## src/rtl/fft_pkg.sv

```systemverilog
// Shared constants, sample type and negation rule for the IFFT stage-0 twiddle multiplier.
// Build option: ITWD00_SAT_EN selects a saturating negation; without it, negation wraps.
package fft_pkg;

    localparam int FFT_WIDTH       = 9;
    localparam int FFT_LANES       = 16;
    localparam int FFT_FRAME_BEATS = 32;
    localparam int FFT_CNT_W       = $clog2(FFT_FRAME_BEATS);

    typedef logic signed [FFT_WIDTH:0] sample_t;

`ifdef ITWD00_SAT_EN
    localparam sample_t SAMPLE_MIN = {1'b1, {FFT_WIDTH{1'b0}}};
    localparam sample_t SAMPLE_MAX = {1'b0, {FFT_WIDTH{1'b1}}};
`endif

    // The only input whose negation overflows is the most negative code.
    function automatic sample_t neg_sample(input sample_t x);
`ifdef ITWD00_SAT_EN
        if (x == SAMPLE_MIN) begin
            return SAMPLE_MAX;
        end
`endif
        return -x;
    endfunction

endpackage

```

## src/rtl/itwd_mul00_if.sv

```systemverilog
// Beat bus between the stage-0 butterfly, the twiddle multiplier and the stage-1 butterfly.
// Build option: ITWD00_SAT_EN adds the o_sat_flag signal.
interface itwd_mul00_if;
    import fft_pkg::*;

    logic                 i_valid;
    logic                 i_clr;
    sample_t              i_bfly_sum_re  [FFT_LANES];
    sample_t              i_bfly_sum_im  [FFT_LANES];
    sample_t              i_bfly_diff_re [FFT_LANES];
    sample_t              i_bfly_diff_im [FFT_LANES];

    logic                 o_valid;
    sample_t              o_sum_re  [FFT_LANES];
    sample_t              o_sum_im  [FFT_LANES];
    sample_t              o_diff_re [FFT_LANES];
    sample_t              o_diff_im [FFT_LANES];
    logic                 o_frame_last;
    logic [FFT_CNT_W-1:0] o_beat_idx;
`ifdef ITWD00_SAT_EN
    logic                 o_sat_flag;
`endif

    modport master (
        output i_valid, i_clr, i_bfly_sum_re, i_bfly_sum_im, i_bfly_diff_re, i_bfly_diff_im,
        input  o_valid, o_sum_re, o_sum_im, o_diff_re, o_diff_im, o_frame_last, o_beat_idx
`ifdef ITWD00_SAT_EN
        , input o_sat_flag
`endif
    );

    modport slave (
        input  i_valid, i_clr, i_bfly_sum_re, i_bfly_sum_im, i_bfly_diff_re, i_bfly_diff_im,
        output o_valid, o_sum_re, o_sum_im, o_diff_re, o_diff_im, o_frame_last, o_beat_idx
`ifdef ITWD00_SAT_EN
        , output o_sat_flag
`endif
    );

endinterface

```

## src/rtl/itwd_beat_cnt.sv

```systemverilog
// Mod-FFT_FRAME_BEATS beat counter; clr dominates en, count is the index of the next beat.
module itwd_beat_cnt
    import fft_pkg::*;
(
    input  logic                 clk,
    input  logic                 rst,
    input  logic                 en,
    input  logic                 clr,
    output logic [FFT_CNT_W-1:0] count,
    output logic                 last
);

    logic [FFT_CNT_W-1:0] count_d, count_q;

    // Next count: restart on clr, advance (with wrap) on en, otherwise hold.
    always_comb begin
        count_d = count_q;
        if (clr) begin
            count_d = '0;
        end else if (en) begin
            count_d = last ? '0 : count_q + 1'b1;
        end
    end

    // Counter register.
    always_ff @(posedge clk) begin
        if (rst) begin
            count_q <= '0;
        end else begin
            count_q <= count_d;
        end
    end

    assign last  = (count_q == FFT_CNT_W'(FFT_FRAME_BEATS - 1));
    assign count = count_q;

endmodule

```

## src/rtl/itwd_mul00.sv

```systemverilog
// IFFT stage-0 twiddle multiplier: diff lanes x1 in the first half of a frame, x(+j) in the
// second half; sum lanes pass through. One register stage, no backpressure.
// Build option: ITWD00_SAT_EN saturates -(-2^WIDTH) and drives o_sat_flag.
module itwd_mul00
    import fft_pkg::*;
(
    input logic          clk,
    input logic          rst,
    itwd_mul00_if.slave  bus
);

    logic [FFT_CNT_W-1:0] cnt;
    logic                 cnt_last;
    logic                 sel;
    logic                 beat_ok;

    sample_t tw_re [FFT_LANES];
    sample_t tw_im [FFT_LANES];

    sample_t sum_re_d  [FFT_LANES], sum_re_q  [FFT_LANES];
    sample_t sum_im_d  [FFT_LANES], sum_im_q  [FFT_LANES];
    sample_t diff_re_d [FFT_LANES], diff_re_q [FFT_LANES];
    sample_t diff_im_d [FFT_LANES], diff_im_q [FFT_LANES];

    logic                 valid_d, valid_q;
    logic                 last_d, last_q;
    logic [FFT_CNT_W-1:0] idx_d, idx_q;
`ifdef ITWD00_SAT_EN
    logic                 sat_d, sat_q;
`endif

    itwd_beat_cnt u_beat_cnt (
        .clk   (clk),
        .rst   (rst),
        .en    (bus.i_valid),
        .clr   (bus.i_clr),
        .count (cnt),
        .last  (cnt_last)
    );

    // Twiddle select: second half of the frame rotates the diff by +j.
    always_comb begin
        sel = (cnt >= FFT_CNT_W'(FFT_FRAME_BEATS / 2));
        for (int l = 0; l < FFT_LANES; l++) begin
            tw_re[l] = sel ? neg_sample(bus.i_bfly_diff_im[l]) : bus.i_bfly_diff_re[l];
            tw_im[l] = sel ? bus.i_bfly_diff_re[l] : bus.i_bfly_diff_im[l];
        end
    end

    // Next output state: load on an accepted beat (clear discards it), hold data otherwise.
    always_comb begin
        beat_ok = bus.i_valid && !bus.i_clr;
        valid_d = beat_ok;
        last_d  = beat_ok && cnt_last;
        idx_d   = beat_ok ? cnt : idx_q;
        for (int l = 0; l < FFT_LANES; l++) begin
            sum_re_d[l]  = beat_ok ? bus.i_bfly_sum_re[l] : sum_re_q[l];
            sum_im_d[l]  = beat_ok ? bus.i_bfly_sum_im[l] : sum_im_q[l];
            diff_re_d[l] = beat_ok ? tw_re[l] : diff_re_q[l];
            diff_im_d[l] = beat_ok ? tw_im[l] : diff_im_q[l];
        end
`ifdef ITWD00_SAT_EN
        sat_d = 1'b0;
        for (int l = 0; l < FFT_LANES; l++) begin
            if (beat_ok && sel && (bus.i_bfly_diff_im[l] == SAMPLE_MIN)) begin
                sat_d = 1'b1;
            end
        end
`endif
    end

    // Output registers across all lanes.
    always_ff @(posedge clk) begin
        if (rst) begin
            valid_q <= 1'b0;
            last_q  <= 1'b0;
            idx_q   <= '0;
            for (int l = 0; l < FFT_LANES; l++) begin
                sum_re_q[l]  <= '0;
                sum_im_q[l]  <= '0;
                diff_re_q[l] <= '0;
                diff_im_q[l] <= '0;
            end
`ifdef ITWD00_SAT_EN
            sat_q   <= 1'b0;
`endif
        end else begin
            valid_q <= valid_d;
            last_q  <= last_d;
            idx_q   <= idx_d;
            for (int l = 0; l < FFT_LANES; l++) begin
                sum_re_q[l]  <= sum_re_d[l];
                sum_im_q[l]  <= sum_im_d[l];
                diff_re_q[l] <= diff_re_d[l];
                diff_im_q[l] <= diff_im_d[l];
            end
`ifdef ITWD00_SAT_EN
            sat_q   <= sat_d;
`endif
        end
    end

    assign bus.o_valid      = valid_q;
    assign bus.o_frame_last = last_q;
    assign bus.o_beat_idx   = idx_q;
    assign bus.o_sum_re     = sum_re_q;
    assign bus.o_sum_im     = sum_im_q;
    assign bus.o_diff_re    = diff_re_q;
    assign bus.o_diff_im    = diff_im_q;
`ifdef ITWD00_SAT_EN
    assign bus.o_sat_flag   = sat_q;
`endif

endmodule

```

## src/flat_wrapper.sv

```systemverilog
// flat-port wrapper written by rule: the top's interface ports become plain ports
module itwd_mul00_flat import fft_pkg::*;
  (clk, rst, bus_i_valid, bus_i_clr, bus_i_bfly_sum_re, bus_i_bfly_sum_im, bus_i_bfly_diff_re, bus_i_bfly_diff_im, bus_o_valid, bus_o_sum_re, bus_o_sum_im, bus_o_diff_re, bus_o_diff_im, bus_o_frame_last, bus_o_beat_idx);
  itwd_mul00_if bus_i ();
  input logic clk;
  input logic rst;
  input wire logic [$bits(bus_i.i_valid)-1:0] bus_i_valid;
  input wire logic [$bits(bus_i.i_clr)-1:0] bus_i_clr;
  input wire logic [$bits(bus_i.i_bfly_sum_re)-1:0] bus_i_bfly_sum_re;
  input wire logic [$bits(bus_i.i_bfly_sum_im)-1:0] bus_i_bfly_sum_im;
  input wire logic [$bits(bus_i.i_bfly_diff_re)-1:0] bus_i_bfly_diff_re;
  input wire logic [$bits(bus_i.i_bfly_diff_im)-1:0] bus_i_bfly_diff_im;
  output wire logic [$bits(bus_i.o_valid)-1:0] bus_o_valid;
  output wire logic [$bits(bus_i.o_sum_re)-1:0] bus_o_sum_re;
  output wire logic [$bits(bus_i.o_sum_im)-1:0] bus_o_sum_im;
  output wire logic [$bits(bus_i.o_diff_re)-1:0] bus_o_diff_re;
  output wire logic [$bits(bus_i.o_diff_im)-1:0] bus_o_diff_im;
  output wire logic [$bits(bus_i.o_frame_last)-1:0] bus_o_frame_last;
  output wire logic [$bits(bus_i.o_beat_idx)-1:0] bus_o_beat_idx;
  assign bus_i.i_valid = bus_i_valid;
  assign bus_i.i_clr = bus_i_clr;
  assign bus_i.i_bfly_sum_re = {>>{bus_i_bfly_sum_re}};
  assign bus_i.i_bfly_sum_im = {>>{bus_i_bfly_sum_im}};
  assign bus_i.i_bfly_diff_re = {>>{bus_i_bfly_diff_re}};
  assign bus_i.i_bfly_diff_im = {>>{bus_i_bfly_diff_im}};
  assign bus_o_valid = bus_i.o_valid;
  assign bus_o_sum_re = {>>{bus_i.o_sum_re}};
  assign bus_o_sum_im = {>>{bus_i.o_sum_im}};
  assign bus_o_diff_re = {>>{bus_i.o_diff_re}};
  assign bus_o_diff_im = {>>{bus_i.o_diff_im}};
  assign bus_o_frame_last = bus_i.o_frame_last;
  assign bus_o_beat_idx = bus_i.o_beat_idx;
  itwd_mul00 u_core (.clk(clk), .rst(rst), .bus(bus_i));
endmodule
```

## config.mk

```make
export PLATFORM = ihp-sg13g2
export DESIGN_NAME = itwd_mul00_flat
export DESIGN_NICKNAME = d
export VERILOG_FILES = /design/src/rtl/fft_pkg.sv /design/src/rtl/itwd_mul00_if.sv /design/src/rtl/itwd_beat_cnt.sv /design/src/rtl/itwd_mul00.sv /design/src/flat_wrapper.sv
export SDC_FILE = /design/constraint.sdc
export NUM_CORES = 2
export LEC_CHECK = 0
export BUFFER_PORTS_ARGS = -buffer_cell sg13g2_buf_1
export CORE_UTILIZATION = 26
export CTS_BUF_LIST = sg13g2_buf_16
export CTS_CLUSTER_DIAMETER = 150
export DETAILED_ROUTE_END_ITERATION = 10
export GPL_ROUTABILITY_DRIVEN = 0
export PLACE_DENSITY_LB_ADDON = 0.05
export SLEW_MARGIN = 15
export SYNTH_ARGS = -nofsm -noshare
export SYNTH_HDL_FRONTEND = slang
export SYNTH_SLANG_ARGS = --single-unit
```

## constraint.sdc

```tcl
create_clock -name clk -period 2.7 [get_ports clk]
set_input_delay 0.27 -clock clk [delete_from_list [all_inputs] [get_ports clk]]
set_output_delay 0.27 -clock clk [all_outputs]
set_load 0.01 [all_outputs]
```

==> qor.txt <==
=================================================================================
Relative slew slack                                                         77.2%
Via count of the first global-routing pass                                  34700
Aggregate global-route resource usage                                       10.8%
Post-route Metal2 wirelength                                               111 mm
Crit path DAT                                                             2.05 ns
Sequential cell area                                                   0.0319 mm²
Most frequent cells in the layout                                    sg13g2_buf_1 (1692), sg13g2_nand2_1 (779), sg13g2_dfrbpq_1 (652), sg13g2_tiehi (652), sg13g2_a21oi_1 (541)
Accumulated negative setup slack                                             0 ns
Combined area of the multi-input logic cells                           0.0239 mm²
Period utilisation layout                                                   67.2%
Count of nets left with antenna violations after detail routing                 0
First-pass GRT wire length                                                 310 mm
Top-level port count                                                         1291
Highest routed layer                                                       Metal5
Routed length per instance                                                38.2 µm
Biggest area contributors in the synthesized netlist                 sg13g2_dfrbpq_1 (53%), sg13g2_nand2_1 (9.5%), sg13g2_a21oi_1 (8.2%)
Cts repair resizes                                                              0
Kind of capture point of the worst setup path                           flip-flop
Synth cell types                                                               32
Worst Clk Skew                                                         0.00844 ns
Amount of wire on Metal3 after detailed routing                            112 mm
Worst Min Path Start                                                 bus_i_bfly_sum_re[129]
Power density over the cells                                           309 mW/mm²
Portion of synthesized cell area occupied by the leading cell type          53.4%
Finish-stage setup viols                                                        0
Critical register-to-register path startpoint                        u_core.u_beat_cnt.count[4]
Hold WC Path Type                                                          in2reg
Largest net degree at the start of global routing                              17
Leakage power figure                                                      9.44 µW
Max Cap Viol                                                                    0
Num Clock Sinks                                                               652
Worst Hold Path Cells                                                           3
Horizontal extent of the die                                               515 µm
Root buf cell                                                        sg13g2_buf_16
Total setup buffers inserted after CTS                                          0
Latest clock arrival within the worst-skew pair                           0.36 ns
Number of buffers created by CTS                                               99
Post-route minimum period                                                 1.81 ns
Syn_area_per_cell                                                        16.4 µm²
Area delta synth->final                                                     37.9%
Most common library cell in the layout ignoring fill and taps        sg13g2_buf_1
CTS hold repair buffers                                                       254
Number of nets in the layout                                                 6623
Drt initial violations                                                       1726
Fill cell count                                                             15100
Metal4 routed WL                                                          5.88 mm
Count of cells along the worst register-to-register path                        8
Number of warnings reported in the yosys synthesis log                          1
Final Max Slew Viols                                                            0
Top fanout value on the critical path                                           8
Cell count after synthesis                                                   3636
Peak supply drop                                                          16.1 mV
TritonCTS clock tree                                                         done
End of the worst hold path                                           u_core.bus.o_sum_re[129]
Vias after detailed routing                                                 33000
Worst slack on hold paths                                                0.116 ns
Maximum clock rate                                                      0.551 GHz
Violations in the final reports                                      fanout limit
Die outline height                                                         515 µm
Register bit total from synthesis                                             652
Final hold vios                                                                 0
# H-tree levels                                                                 4
Critical path class                                                       reg2reg
DR DRC count                                                                    0
Max-fanout violation count                                                      1
HPWL after detailed placement                                              194 mm
Residual overflow from global routing                                           0
Effective utilization at floorplan                                          26.2%
Cell row count                                                                126
Die area                                                                0.265 mm²
TritonRoute pass-1 iters                                                        5
Number of antenna violations at the first check in global routing               9
RSZ-0062 raised after global routing                                           no
End of the worst register-to-register path                           u_core.bus.o_diff_im[132]
Portion of the post-synthesis area used by sequential elements              53.4%
Via density per instance                                                     5.50
Share of post-route cells with drive strength above 1                       2.44%
Run status                                                           finished with violations
Slew at the pin with the worst max-slew slack                            0.572 ns
Biggest area consumer among synthesized cells                        sg13g2_dfrbpq_1
Post-synthesis instance area                                           0.0598 mm²
WL final                                                                   229 mm
Setup crit start kind                                                   flip-flop
Max clock buf depth                                                             3
Tap cells                                                                       0
Setup slack on the worst flop-to-flop path                                0.89 ns
Port buffer count                                                            1290
Clock transition at the registers of the reported paths                   0.03 ns
Data required time of the critical path                                   2.93 ns
Core Area                                                               0.228 mm²
=================================================================================
-- where the power goes --
part | switching [µW] | internal, µW
Clock | 3300 | 6080
Sequential | 190 | 13700
Combinational | 1350 | 865
Total | 4840 | 20600
-- cells in the mapped netlist --
| master | number |
|---|---|
| sg13g2_nand2b_1 | 30 |
| sg13g2_o21ai_1 | 195 |
| sg13g2_nor2b_1 | 1 |
| sg13g2_buf_8 | 29 |
| sg13g2_buf_4 | 38 |
| sg13g2_buf_1 | 127 |
| sg13g2_nand3_1 | 46 |
| sg13g2_xnor2_1 | 71 |
| sg13g2_mux2_2 | 1 |
| sg13g2_a22oi_1 | 16 |
| sg13g2_a21oi_1 | 541 |
| sg13g2_nand3b_1 | 32 |
| sg13g2_or2_1 | 16 |
| sg13g2_or4_1 | 15 |
| sg13g2_nor2_1 | 393 |
| sg13g2_nand2_1 | 779 |
| sg13g2_and2_1 | 5 |
| sg13g2_or4_2 | 1 |
| sg13g2_buf_16 | 2 |
| sg13g2_nor4_2 | 16 |
| sg13g2_buf_2 | 174 |
| sg13g2_dfrbpq_1 | 652 |
| sg13g2_mux2_1 | 156 |
| sg13g2_a221oi_1 | 36 |
| sg13g2_nand2_2 | 1 |
| sg13g2_nor3_1 | 208 |
| sg13g2_xor2_1 | 1 |
| sg13g2_tiehi | 1 |
| sg13g2_a21o_1 | 13 |
| sg13g2_nand4_1 | 4 |
| sg13g2_nor4_1 | 14 |
| sg13g2_inv_1 | 22 |
-- sequential cells by signal, indices dropped and copies added, names as in the netlist --
name	cells
u_core.bus.o_sum_re	160
u_core.u_beat_cnt.count	5
u_core.bus.o_diff_re	160
u_core.bus.o_beat_idx	5
u_core.bus.o_diff_im	160
u_core.bus.o_frame_last	1
u_core.bus.o_sum_im	160
u_core.bus.o_valid	1
-- critical path, cell delays in order (launching register included) --
cell and delay [ns]:
sg13g2_dfrbpq_1 0.28, sg13g2_buf_1 0.18, sg13g2_buf_1 0.20, sg13g2_buf_1 0.24, sg13g2_buf_1 0.23, sg13g2_buf_1 0.24
sg13g2_mux2_1 0.21, sg13g2_nor2_1 0.07, sg13g2_nor3_1 0.04
-- per-stage QoR --
stage	power, µW	utilization [%]	cells	setup slack (ns)	cell area, µm²
after floorplan	14900	-	4287	1.61	64500
after global placement	16000	32.1	5622	0.563	73200
after detailed placement	16000	32.1	5622	0.591	73200
after CTS	25600	36.1	5991	0.758	82500
after global routing	26300	36.2	5994	0.576	82500
final	25500	36.2	5994	0.885	82500
-- worst max-delay path by stage --
stage / start / to / slack, ns / cells after the start
final: u_core.u_beat_cnt.count[4] / u_core.bus.o_diff_im[132] / 0.89 / 8
after global routing: u_core.u_beat_cnt.count[4] / u_core.bus.o_diff_re[87] / 0.58 / 7
after CTS: u_core.u_beat_cnt.count[4] / u_core.bus.o_diff_re[87] / 0.76 / 7
after detailed placement: bus_i_valid / u_core.bus.o_sum_im[76] / 0.59 / 11
after global placement: bus_i_valid / u_core.bus.o_diff_re[112] / 0.56 / 9
after floorplan: bus_i_valid / u_core.bus.o_diff_re[148] / 1.61 / 7
-- area by class of cell --
class                   count  share of cell area (%)
diodes                      1                 0.00660
clock buffers             113                    6.21
clock inverters             2                  0.0198
inverters                  22                   0.145
multi-input cells        2591                    29.0
flip-flops and latches    652                    38.7
tie cells                 652                    5.74
repair buffers           1961                    20.2
-- cell families after synthesis --
logic type | count (synthesis) | share of synthesized area (%)
and+or+nand+nor | 1561 | 20.9
AOI/OAI and AO/OA | 801 | 12.6
muxes | 157 | 4.77
DFF | 652 | 53.4
xor gates and xnor gates | 72 | 1.75
other | 1 | 0.0121
buffers and inverters | 392 | 6.60
-- metal layers --
| layer | track usage, % | up-vias |
|---|---|---|
| Metal4 | 0.195 | 16 |
| Metal5 | 0 | - |
| Metal3 | 19.1 | 591 |
| Metal1 | - | 16800 |
| Metal2 | 24.1 | 15600 |
No activity file was read; power rests on OpenSTA's default activity.
